**config.mk**
```make
export PLATFORM = ihp-sg13g2
export DESIGN_NAME = mesh_term_port
export DESIGN_NICKNAME = d
export VERILOG_FILES = /design/src/rtl/mesh_term_port.sv
export SDC_FILE = /design/constraint.sdc
export NUM_CORES = 1
export LEC_CHECK = 0
export ABC_AREA = 0
export BUFFER_PORTS_ARGS = -buffer_cell sg13g2_buf_4
export CAP_MARGIN = 20
export CORE_ASPECT_RATIO = 1.25
export CORE_UTILIZATION = 56
export CTS_CLUSTER_SIZE = 4
export DETAILED_ROUTE_END_ITERATION = 8
export PLACE_DENSITY = 0.83
export RECOVER_POWER = 100
export SYNTH_ARGS = -nofsm -noshare
export SYNTH_HDL_FRONTEND = slang
export SYNTH_SLANG_ARGS = --single-unit
```
**constraint.sdc**
```tcl
create_clock -name clk -period 1.7 [get_ports clk]
set_clock_uncertainty 0.05 [all_clocks]
set_input_delay 0.255 -clock clk [delete_from_list [all_inputs] [get_ports clk]]
set_output_delay 0.255 -clock clk [all_outputs]
set_load 0.05 [all_outputs]
```
**src/rtl/mesh_term_port.sv**
```systemverilog
// Mesh terminal adapter: FWFT injection FIFO toward the router plus an
// ejection FSM that acknowledges router packets into a single hold register.
// Injection latency: one cycle push-to-pndng_i_in. Ejection: pndng seen at
// edge N gives popin in cycle N..N+1 and rx_valid from edge N+1.
// Backpressure: full drops pushes (sticky ovf_err); the hold register blocks
// further acks until the agent asserts rx_ack, followed by one gap cycle.
//
// Ports:
//   clk, reset (async active-low)
//   push/push_data/full             agent -> injection FIFO
//   pndng_i_in/data_out_i_in/pop    FIFO head -> router (pop consumes)
//   pndng/data_out/popin            router output -> terminal (popin acks)
//   rx_valid/rx_data/rx_ack         hold register -> agent
//   ovf_err/unf_err                 sticky error flags
//   tx_cnt/rx_cnt                   only when MESH_TERM_STATS_EN is defined
module mesh_term_port #(
  parameter int pckg_sz    = 32,
  parameter int fifo_depth = 4
) (
  input  logic               clk,
  input  logic               reset,
  input  logic               push,
  input  logic [pckg_sz-1:0] push_data,
  output logic               full,
  output logic               pndng_i_in,
  output logic [pckg_sz-1:0] data_out_i_in,
  input  logic               pop,
  input  logic               pndng,
  input  logic [pckg_sz-1:0] data_out,
  output logic               popin,
  output logic               rx_valid,
  output logic [pckg_sz-1:0] rx_data,
  input  logic               rx_ack,
  output logic               ovf_err,
  output logic               unf_err
`ifdef MESH_TERM_STATS_EN
  ,
  output logic [15:0]        tx_cnt,
  output logic [15:0]        rx_cnt
`endif
);

  localparam int PW = (fifo_depth > 1) ? $clog2(fifo_depth) : 1;
  localparam int CW = $clog2(fifo_depth + 1);

  // ---------------------------------------------------------------------------
  // Injection FIFO
  // ---------------------------------------------------------------------------
  logic [pckg_sz-1:0] mem_q [fifo_depth];
  logic [PW-1:0]      wr_ptr_q, wr_ptr_d;
  logic [PW-1:0]      rd_ptr_q, rd_ptr_d;
  logic [CW-1:0]      count_q, count_d;
  logic               ovf_q, ovf_d;
  logic               unf_q, unf_d;
  logic               pop_ok;
  logic               push_ok;

  assign full       = (count_q == CW'(fifo_depth));
  assign pndng_i_in = (count_q != '0);
  // Empty FIFO shows zero so the head is clean during and after reset.
  assign data_out_i_in = pndng_i_in ? mem_q[rd_ptr_q] : '0;

  assign pop_ok  = pop & pndng_i_in;
  // A pop in the same cycle frees the slot, so full does not block the push.
  assign push_ok = push & (~full | pop_ok);

  always_comb begin
    wr_ptr_d = wr_ptr_q;
    rd_ptr_d = rd_ptr_q;
    count_d  = count_q;
    ovf_d    = ovf_q | (push & full & ~pop);
    unf_d    = unf_q | (pop & ~pndng_i_in);
    if (push_ok) wr_ptr_d = wr_ptr_q + PW'(1);
    if (pop_ok)  rd_ptr_d = rd_ptr_q + PW'(1);
    case ({push_ok, pop_ok})
      2'b10:   count_d = count_q + CW'(1);
      2'b01:   count_d = count_q - CW'(1);
      default: count_d = count_q;
    endcase
  end

  always_ff @(posedge clk or negedge reset) begin
    if (!reset) begin
      wr_ptr_q <= '0;
      rd_ptr_q <= '0;
      count_q  <= '0;
      ovf_q    <= 1'b0;
      unf_q    <= 1'b0;
    end else begin
      wr_ptr_q <= wr_ptr_d;
      rd_ptr_q <= rd_ptr_d;
      count_q  <= count_d;
      ovf_q    <= ovf_d;
      unf_q    <= unf_d;
    end
  end

  // Storage needs no reset: the head is masked while the FIFO is empty.
  always_ff @(posedge clk) begin
    if (push_ok) mem_q[wr_ptr_q] <= push_data;
  end

  assign ovf_err = ovf_q;
  assign unf_err = unf_q;

  // ---------------------------------------------------------------------------
  // Ejection FSM
  // ---------------------------------------------------------------------------
  typedef enum logic [1:0] {
    ST_IDLE = 2'd0,
    ST_ACK  = 2'd1,
    ST_HOLD = 2'd2,
    ST_GAP  = 2'd3
  } state_t;

  state_t             state_q, state_d;
  logic               popin_q, popin_d;
  logic               rx_valid_q, rx_valid_d;
  logic [pckg_sz-1:0] rx_data_q, rx_data_d;

  always_comb begin
    state_d   = state_q;
    rx_data_d = rx_data_q;
    case (state_q)
      ST_IDLE: if (pndng) state_d = ST_ACK;
      ST_ACK: begin
        // The router holds data_out steady while popin is high.
        rx_data_d = data_out;
        state_d   = ST_HOLD;
      end
      ST_HOLD: if (rx_ack) state_d = ST_GAP;
      // GAP lets the router refresh pndng before it is sampled again.
      ST_GAP:  state_d = ST_IDLE;
      default: state_d = ST_IDLE;
    endcase
    // Outputs come straight from flops so they are glitch-free.
    popin_d    = (state_d == ST_ACK);
    rx_valid_d = (state_d == ST_HOLD);
  end

  always_ff @(posedge clk or negedge reset) begin
    if (!reset) begin
      state_q    <= ST_IDLE;
      popin_q    <= 1'b0;
      rx_valid_q <= 1'b0;
      rx_data_q  <= '0;
    end else begin
      state_q    <= state_d;
      popin_q    <= popin_d;
      rx_valid_q <= rx_valid_d;
      rx_data_q  <= rx_data_d;
    end
  end

  assign popin    = popin_q;
  assign rx_valid = rx_valid_q;
  assign rx_data  = rx_data_q;

`ifdef MESH_TERM_STATS_EN
  // ---------------------------------------------------------------------------
  // Statistics: accepted router pops and ACK cycles, free-running 16-bit wrap.
  // ---------------------------------------------------------------------------
  logic [15:0] tx_cnt_q, tx_cnt_d;
  logic [15:0] rx_cnt_q, rx_cnt_d;

  always_comb begin
    tx_cnt_d = tx_cnt_q + {15'd0, pop_ok};
    rx_cnt_d = rx_cnt_q + {15'd0, popin_q};
  end

  always_ff @(posedge clk or negedge reset) begin
    if (!reset) begin
      tx_cnt_q <= '0;
      rx_cnt_q <= '0;
    end else begin
      tx_cnt_q <= tx_cnt_d;
      rx_cnt_q <= rx_cnt_d;
    end
  end

  assign tx_cnt = tx_cnt_q;
  assign rx_cnt = rx_cnt_q;
`endif

endmodule

```
==> results.toml, run 1 <==
[status]
status = "complete, but fails checks"
violations = "max-fanout violations"

[clock_network]
clkLatencyLatePin_ns = 0.36
postCtsSetupBuffers = 0
cts_sinks = 173
cts-root-buf = "buf_8"
numCtsBuffers = 49
h-tree-depth = 5
path_clk_slew_ns = 0.03
cts_tree = "done"
clockBufferDepth = 3

[layout]
regArea_um2 = 8479
nets = 892
num-fill-cells = 937
instances_no_fill = 833
syn_to_final_growth_pct = 29.84
antennaDiodeCount = 0
drive_gt1_share_pct = 20.05
multi_input_area_um2 = 4913

[floorplan]
die_w_um = 176.0
taps = 0
die_h_um = 211.3
initial_core_util_pct = 56.92
pin_count = 140
rows = 46
design.core.area_um2 = 24450
dieArea_um2 = 37190

[setup_path]
rr_startpoint = "count_q[0]"
crit_slowest_cell = "dfrbpq_1"
worst-path-buf-inv = 3
critPathKind = "reg2out"
crit_path_start_kind = "flop"
crit_chain = "nor3_1, buf_1, buf_2, nor2b_1, buf_4"
crit_start = "count_q[0]"
worstPathArrival_ns = 1.32
cpPeakStageDelay_ns = 0.25
endpoint_kind = "output port"
required_ns = 1.39
crit_family = "buffers and inverters"
worst-path-max-fanout = 8

[logic_synthesis]
ys.warnings.count = 1
synthTopCellsByCount = "dfrbpq_1, mux2_1, nor2b_1"
synth_top_area_share_pct = 60.88
yosysMostFrequentCell = "dfrbpq_1"
synthTopCellsByArea = "dfrbpq_1, mux2_1, mux4_1"
syn_inst = 488
seq_area_frac_synth_pct = 60.88
syn_area_per_cell_um2 = 28.52
ys_types = 30
synth.cell_area_um2 = 13920
synth_top_cell_by_area = "dfrbpq_1"
synth_ff_type = "dfrbpq_1"
yosys_register_bits = 173

[grt]
overflow = 0
grt_pass1_vias = 5301
grt_usage_pct = 9.010
grt_pass1_wl_um = 38100
grt_max_degree = 17
antenna_found_initial = 0

[sta]
holdWs_ns = 0.03013
setup_violations = 0
tightestPinTransition_ns = 0.3002
hold_viol = 0
fmax_mhz = 616.3
period_share_pct = 95.45
drv_fanout = 1
relSlewSlack_pct = 88.03
maxSlewViolCount = 0
period_needed_ns = 1.623
rsz0062_at_grt = "yes"

[detailed_routing]
dr.pass1.iters = 5
postRouteAntennaNets = 0
via_per_inst = 5.573
drc_errors = 0
via_count = 4642
wl_per_cell_um = 29.45
drt-total-wl_um = 24540
drt-initial-drc-count = 150

[min_path]
min_from = "data_out[11]"
min_path_type = "in2reg"

[pwr]
p_leak_nw = 563.1
vdd_drop_max_v = 0.009616
design_power_total_mw = 20.41
powerDensity_nw_per_um2 = 1129

[placed_design]
place_inst = 768
place.gp.congestion = 0.5765
dp_hpwl_um = 18550
port_buffers = 139

[job]
drv_cap = 0
## power breakdown
group	internal (mW)	switching (mW)
clock network	2.81	1.30
registers	8.32	0.780
logic	3.54	3.65
total	14.7	5.73
## registers in the layout, summed over array words and instances, names as in the netlist
register  count
mem_q       128
wr_ptr_q      2
rx_valid      1
unf_err       1
ovf_err       1
rd_ptr_q      2
popin         1
rx_data      32
state_q       2
count_q       3
## per-stage QoR
| stage | TNS [ns] | util (%) | area (um2) | worst slack, ns |
|---|---|---|---|---|
| floorplan | 0 | - | 14840 | 0.3080 |
| global placement | 0 | 68.65 | 16790 | 0.2660 |
| detailed placement | 0 | 68.65 | 16790 | 0.1919 |
| CTS | 0 | 75.26 | 18400 | 0.03123 |
| global route | -0.3091 | 73.91 | 18070 | -0.02781 |
| finish | 0 | 73.91 | 18070 | 0.07735 |
## cells in the final DEF (no fill, tap or decap)
master / n
dfrbpq_2: 2
nor2_2: 1
nand2b_1: 4
mux2_1: 160
and4_1: 1
nor2b_2: 1
inv_1: 16
a22oi_1: 1
nor3_1: 4
nor3_2: 1
dlygate4sd3_1: 3
buf_8: 34
dlygate4sd2_1: 1
nand4_1: 1
and2_1: 3
nand2_1: 5
xor2_1: 3
buf_1: 76
tiehi: 128
o21ai_1: 2
buf_4: 93
a21o_1: 2
buf_2: 19
nor2b_1: 36
nor2_1: 5
a21oi_1: 4
xnor2_1: 2
nand3_1: 3
buf_16: 16
or2_1: 1
nand3b_1: 1
dfrbpq_1: 171
mux4_1: 32
or4_1: 1
## worst register-to-register path, stage delays in order (launching register included)
cell	delay (ns)
dfrbpq_1	0.27
nor2_2	0.10
a21oi_1	0.14
and2_1	0.18
buf_1	0.26
buf_2	0.23
mux2_1	0.20
## layer usage
metal	wire length, um	vias to the layer above	track usage, %	part of all wire, %
Metal2	14250	2102	23.92	58
Metal1	-	2475	-	-
Metal5	0	-	0	0
Metal4	374	0	0.1084	1.5
Metal3	9908	65	13.17	40
## final timing paths
kind                                     to  cells past startpoint  slack (ns)
setup reg to reg               mem_q[3][21]                      6        0.15
max in group asynchronous       rx_data[22]                      3        0.93
hold reg to reg                     ovf_err                      1        0.24
hold / removal                  rx_data[11]                      2        0.03
min in group asynchronous       rx_data[17]                      1        0.16
setup / recovery           data_out_i_in[1]                      5        0.08
## final cells by class
cell class,instances,share of cell area (%)
flip-flops and latches,173,46.91
clock inverters,13,0.3915
clock buffers,49,8.322
repair buffers,193,11.96
tie cells,128,5.140
inverters,3,0.09035
multi-input cells,274,27.19
## logic make-up after synthesis
kind of cell / after synthesis / share of synthesized area, %
compound gates: 9 / 0.6515
xor+xnor: 5 / 0.5214
buf+inv: 40 / 3.767
flops: 173 / 60.88
mux: 192 / 29.61
other cells: 1 / 0.05214
simple gates: 68 / 4.510
## timing repair
action,in CTS,in global routing
endpoints found under the setup margin,28,27
gates resized for setup,10,4
endpoints found under the hold margin,1,2
hold buffers,1,2
No activity file was read; power rests on OpenSTA's default activity.
==> run 2, diff against run 1 <==
--- a/config.mk
+++ b/config.mk
@@ -5,14 +5,14 @@
 export SDC_FILE = /design/constraint.sdc
 export NUM_CORES = 1
 export LEC_CHECK = 0
-export ABC_AREA = 0
+export ABC_AREA = 1
 export BUFFER_PORTS_ARGS = -buffer_cell sg13g2_buf_4
 export CAP_MARGIN = 20
 export CORE_ASPECT_RATIO = 1.25
-export CORE_UTILIZATION = 56
+export CORE_UTILIZATION = 57
 export CTS_CLUSTER_SIZE = 4
 export DETAILED_ROUTE_END_ITERATION = 8
-export PLACE_DENSITY = 0.83
+export PLACE_DENSITY = 0.82
 export RECOVER_POWER = 100
 export SYNTH_ARGS = -nofsm -noshare
 export SYNTH_HDL_FRONTEND = slang
==> results.toml, run 2 <==
[min_path]
min_path_type = "in2reg"
worstHoldEndpoint = "popin"
holdPathStages = 3
min_from = "pndng"

[grt]
grt_pass1_wl_um = 42790
grt_pass1_vias = 6650
grt_usage_pct = 9.460
grt_max_degree = 17
overflow = 0
antenna_found_initial = 0

[layout]
antennaDiodeCount = 0
syn_to_final_growth_pct = 27.57
final_common_cell = "dfrbpq_1"
largest_reg_flops = 128
instances_no_fill = 1218
layout_common_cells = "dfrbpq_1, o21ai_1, buf_1"
nets = 1277
regMostFlops = "mem_q"
drive_gt1_share_pct = 16.83

[pwr]
powerDensity_nw_per_um2 = 1053
p_clk_share_pct = 20.5
p_leak_nw = 554.2
p_sw_mw = 6.391
switching_share_pct = 31.84
vdd_drop_max_v = 0.03047
seq_power_share_pct = 43.7
p_int_mw = 13.68
p_comb_share_pct = 35.8

[logic_synthesis]
syn_inst = 833
synth.cell_area_um2 = 14940
ys.warnings.count = 1
ys_types = 23
yosysMostFrequentCell = "dfrbpq_1"
synthTopCellsByCount = "dfrbpq_1, o21ai_1, nand2_1"
synth_top_cell_by_area = "dfrbpq_1"
seq_area_frac_synth_pct = 56.74
yosys_register_bits = 173
synthTopCellsByArea = "dfrbpq_1, o21ai_1, nand2_1"
syn_area_per_cell_um2 = 17.93
synth_top_area_share_pct = 56.74
synth_ff_type = "dfrbpq_1"

[detailed_routing]
drt-initial-drc-count = 381
via_per_inst = 5.347
drc_errors = 0
highest_layer = "Metal5"
wl_metal3_um = 11330
postRouteAntennaNets = 0
dr.pass1.iters = 4
drt-total-wl_um = 27290
wl_metal4_um = 735
via_count = 6513
wl_metal2_um = 15200
wl_per_cell_um = 22.41

[floorplan]
taps = 0
die_h_um = 216.0
die_w_um = 179.8
pin_count = 140
dieArea_um2 = 38830
initial_core_util_pct = 58.20
rows = 47
design.core.area_um2 = 25670

[setup_path]
critPathKind = "reg2out"
reg2reg_depth = 11
worst-path-max-fanout = 8
crit_path_start_kind = "flop"
r2r_slack_ns = 0.15
crit_start = "rd_ptr_q[0]"
endpoint_kind = "output port"
r2r_end = "mem_q[3][18]"
rr_startpoint = "count_q[1]"
worstPathArrival_ns = 1.29
required_ns = 1.39

[clock_network]
h-tree-depth = 5
cts_sinks = 173
path_clk_slew_ns = 0.03
numCtsBuffers = 49
cts-root-buf = "buf_8"
clockBufferDepth = 3
cts_tree = "done"
clkLatencyLatePin_ns = 0.37

[sta]
setup_slack_ns = 0.1006
maxSlewViolCount = 0
period_needed_ns = 1.599
fmax_mhz = 625.2
drv_fanout = 1
setup_violations = 0
hold_viol = 0
tightestPinTransition_ns = 0.2457
holdWs_ns = 0.02218
period_share_pct = 94.08
tns_ns = 0
relSlewSlack_pct = 90.20
rsz0062_at_grt = "yes"

[status]
violations = "max-fanout violations"
status = "complete, but fails checks"

[placed_design]
dp_slack_ns = 0.2571
dp_hpwl_um = 20760
port_buffers = 139
place_inst = 1147
place.gp.congestion = 0.5740

[job]
drv_cap = 0
## run 2: cell types whose count changed in the layout (fill, tap and decap cells not counted), moves of 35 or more
cell | before | now
nor2b_1 | 36 | 1
buf_1 | 76 | 129
o21ai_1 | 2 | 162
inv_1 | 16 | 90
nand2_1 | 5 | 122
nand3_1 | 3 | 42
a21oi_1 | 4 | 59
nand2b_1 | 4 | 65
mux2_1 | 160 | 32
## run 2: how the worst max path moves through the flow
stage / to / slack (ns) / depth (start not counted)
floorplan: data_out_i_in[10] / 0.41 / 6
finish: data_out_i_in[13] / 0.10 / 7
CTS: data_out_i_in[11] / 0.02 / 7
global placement: data_out_i_in[22] / 0.30 / 7
global route: data_out_i_in[21] / -0.006 / 7
detailed placement: data_out_i_in[22] / 0.26 / 8
## run 2: kinds of logic after synthesis
| logic type | share of synthesized area, % |
|---|---|
| mux | 3.887 |
| buf+inv | 10.15 |
| flops | 56.74 |
| simple gates | 14.82 |
| xor+xnor | 0.4858 |
| compound gates | 13.87 |
| other cells | 0.04858 |
## run 2: layout make-up
class,count,area [um2]
repair buffers,254,2729
tie cells,128,929.0
inverters,80,451.8
multi-input cells,521,4895
flip-flops and latches,173,8477
clock buffers,49,1504
clock inverters,13,70.76
fillers,1170,6612
## run 2: critical path, stage by stage (launching register included)
cell and delay, ns:
dfrbpq_2 0.21, buf_2 0.12, buf_2 0.11, buf_4 0.11, nand2b_1 0.05, nand3_1 0.09, a21oi_1 0.09, buf_2 0.16
## run 2: what timing repair did
item,CTS,global route
pin swaps,0,3
endpoints found under the hold margin,0,1
setup buffers,0,8
hold buffers,0,1
gates resized for setup,11,31
setup endpoints to repair,31,29
## run 2: routing by layer
| metal | GRT usage (%) | vias up |
|---|---|---|
| Metal5 | 0 | - |
| Metal4 | 0.3230 | 7 |
| Metal3 | 14.07 | 130 |
| Metal2 | 24.53 | 2873 |
| Metal1 | - | 3503 |
## run 2: metrics by stage
stage | power [mW] | area (um2) | util [%]
6_report | 20.07 | 19060 | 74.24
5_1_grt | 21.02 | 19060 | 74.24
4_1_cts | 20.30 | 19250 | 75.00
3_5_place_dp | 16.09 | 17650 | 68.77
3_3_place_gp | 15.88 | 17650 | 68.77
2_1_floorplan | 13.86 | 15860 | -
## run 2: power groups by stage
| stage | combinational [mW] | clock [mW] | sequential, mW |
|---|---|---|---|
| finish | 7.19 | 4.12 | 8.76 |
| global route | 7.76 | 4.34 | 8.91 |
| CTS | 7.31 | 4.16 | 8.82 |
| detailed placement | 7.25 | 0 | 8.84 |
| global placement | 7.09 | 0 | 8.80 |
| floorplan | 4.59 | 0 | 9.27 |
==> run 3, diff against run 2 <==
--- a/config.mk
+++ b/config.mk
@@ -14,6 +14,7 @@
 export DETAILED_ROUTE_END_ITERATION = 8
 export PLACE_DENSITY = 0.82
 export RECOVER_POWER = 100
+export SETUP_SLACK_MARGIN = 0.15
 export SYNTH_ARGS = -nofsm -noshare
 export SYNTH_HDL_FRONTEND = slang
 export SYNTH_SLANG_ARGS = --single-unit
==> results.toml, run 3 (synthesized netlist as in run 2, its figures left out) <==
[status]
status = "complete, but fails checks"
violations = "max-fanout violations"

[setup_path]
required_ns = 1.39
crit_family = "buffers and inverters"
worst-path-max-fanout = 8
critPathKind = "reg2out"
crit_path_start_kind = "flop"
worstPathArrival_ns = 1.28
crit_chain = "buf_4, buf_8, buf_4, buf_8, nand2b_1, nand3_1, a21oi_1, buf_8"
cpMostUsedCell = "buf_8"
crit_slowest_cell = "dfrbpq_2"
endpoint_kind = "output port"
cpPeakStageDelay_ns = 0.20
worst-path-buf-inv = 5

[layout]
multi_input_area_um2 = 5042
layout_common_cells = "dfrbpq_1, o21ai_1, tiehi"
nets = 1282
antennaDiodeCount = 0
final_common_cell = "dfrbpq_1"
largest_reg_flops = 128
syn_to_final_growth_pct = 31.56
drive_gt1_share_pct = 20.77
fin_util_pct = 76.56
regArea_um2 = 8479
regMostFlops = "mem_q"
num-fill-cells = 1102
instances_no_fill = 1223

[pwr]
vdd_drop_max_v = 0.02728
p_leak_nw = 542.0
powerDensity_nw_per_um2 = 1070

[detailed_routing]
via_per_inst = 5.345
wl_metal2_um = 16010
wl_per_cell_um = 23.10
postRouteAntennaNets = 0
via_count = 6537
wl_metal3_um = 11530
drc_errors = 0
drt-total-wl_um = 28250
drt-initial-drc-count = 305
dr.pass1.iters = 5
wl_metal4_um = 691

[sta]
fmax_mhz = 631.0
relSlewSlack_pct = 90.20
setup_slack_ns = 0.1152
period_needed_ns = 1.585
rsz0062_at_grt = "yes"
hold_viol = 0
period_share_pct = 93.22
maxSlewViolCount = 0
tns_ns = 0
setup_violations = 0
tightestPinTransition_ns = 0.2458
drv_fanout = 1

[clock_network]
clkLatencyLatePin_ns = 0.37
cts-root-buf = "buf_8"
cts_tree = "done"
cts_sinks = 173
numCtsBuffers = 49
h-tree-depth = 5
clockBufferDepth = 3
path_clk_slew_ns = 0.03
cts_hold_buf = 0

[grt]
grt_usage_pct = 9.572
overflow = 0
antenna_found_initial = 0
grt_pass1_vias = 6714
grt_pass1_wl_um = 43260
grt_max_degree = 17

[placed_design]
port_buffers = 139
dp_slack_ns = 0.2571
place.gp.congestion = 0.5740
dp_hpwl_um = 20760
place_inst = 1147

[job]
drv_cap = 0

[floorplan]
pin_count = 140
die_w_um = 179.8
initial_core_util_pct = 58.20
taps = 0
dieArea_um2 = 38830
die_h_um = 216.0
design.core.area_um2 = 25670
rows = 47

[min_path]
min_path_type = "in2reg"
==> run 3: changes by cell type in the layout (fill, tap and decap cells not counted), sizes merged <==
cell and change:
buf +6, dlygate4sd3 -1
==> run 3: routing by layer <==
| metal | vias up | share of wire (%) | GRT usage, % |
|---|---|---|---|
| Metal5 | - | 0.085 | 0 |
| Metal4 | 5 | 2.4 | 0.1961 |
| Metal3 | 131 | 41 | 14.18 |
| Metal2 | 2882 | 57 | 25.02 |
| Metal1 | 3519 | - | - |
==> run 3: cell type report <==
type                       instances  share of cell area, %
sequential                       173                  43.14
clock inverter                    13                 0.3601
inverter                          80                  2.327
tie                              128                  4.727
clock buffer                      49                  7.654
timing repair buffer             259                  16.13
multi-input combinational        521                  25.66
==> run 3: what timing repair did <==
action,in CTS,in global routing
setup endpoints to repair,32,66
resized for setup,80,61
setup buffers,6,8
pin swaps,10,26
==> run 3: worst paths after layout <==
check | slack [ns] | end | depth (start not counted) | startpoint
worst max-delay path | 0.12 | data_out_i_in[9] | 8 | rd_ptr_q[0]
worst max register to register | 0.16 | mem_q[3][18] | 11 | count_q[1]
min in group asynchronous | 0.19 | rx_data[23] | 1 | reset
worst min register to register | 0.23 | unf_err | 1 | unf_err
max in group asynchronous | 0.93 | rx_data[15] | 3 | reset
worst min-delay path | 0.02 | popin | 3 | pndng
==> run 3: power by group <==
group | switching, mW | internal (mW) | total, mW
combinational | 4.70 | 3.41 | 8.11
sequential | 0.668 | 8.12 | 8.78
clock | 1.32 | 2.81 | 4.13
total | 6.68 | 14.3 | 21.0
==> run 3: per-stage QoR <==
step           hold WS, ns  power, mW  cell area (um2)
6_report           0.01889      21.02            19650
3_3_place_gp        0.2249      15.88            17650
4_1_cts           0.005933      21.14            19740
5_1_grt         0.00007297      21.96            19650
2_1_floorplan       0.2143      13.86            15860
3_5_place_dp        0.2297      16.09            17650
==> run 3: tightest hold or removal path, delay by kind of cell <==
| family | cells | cell delay (ns) |
|---|---|---|
| buffers and inverters | 2 | 0.09 |
| AND/OR/NAND/NOR | 1 | 0.06 |
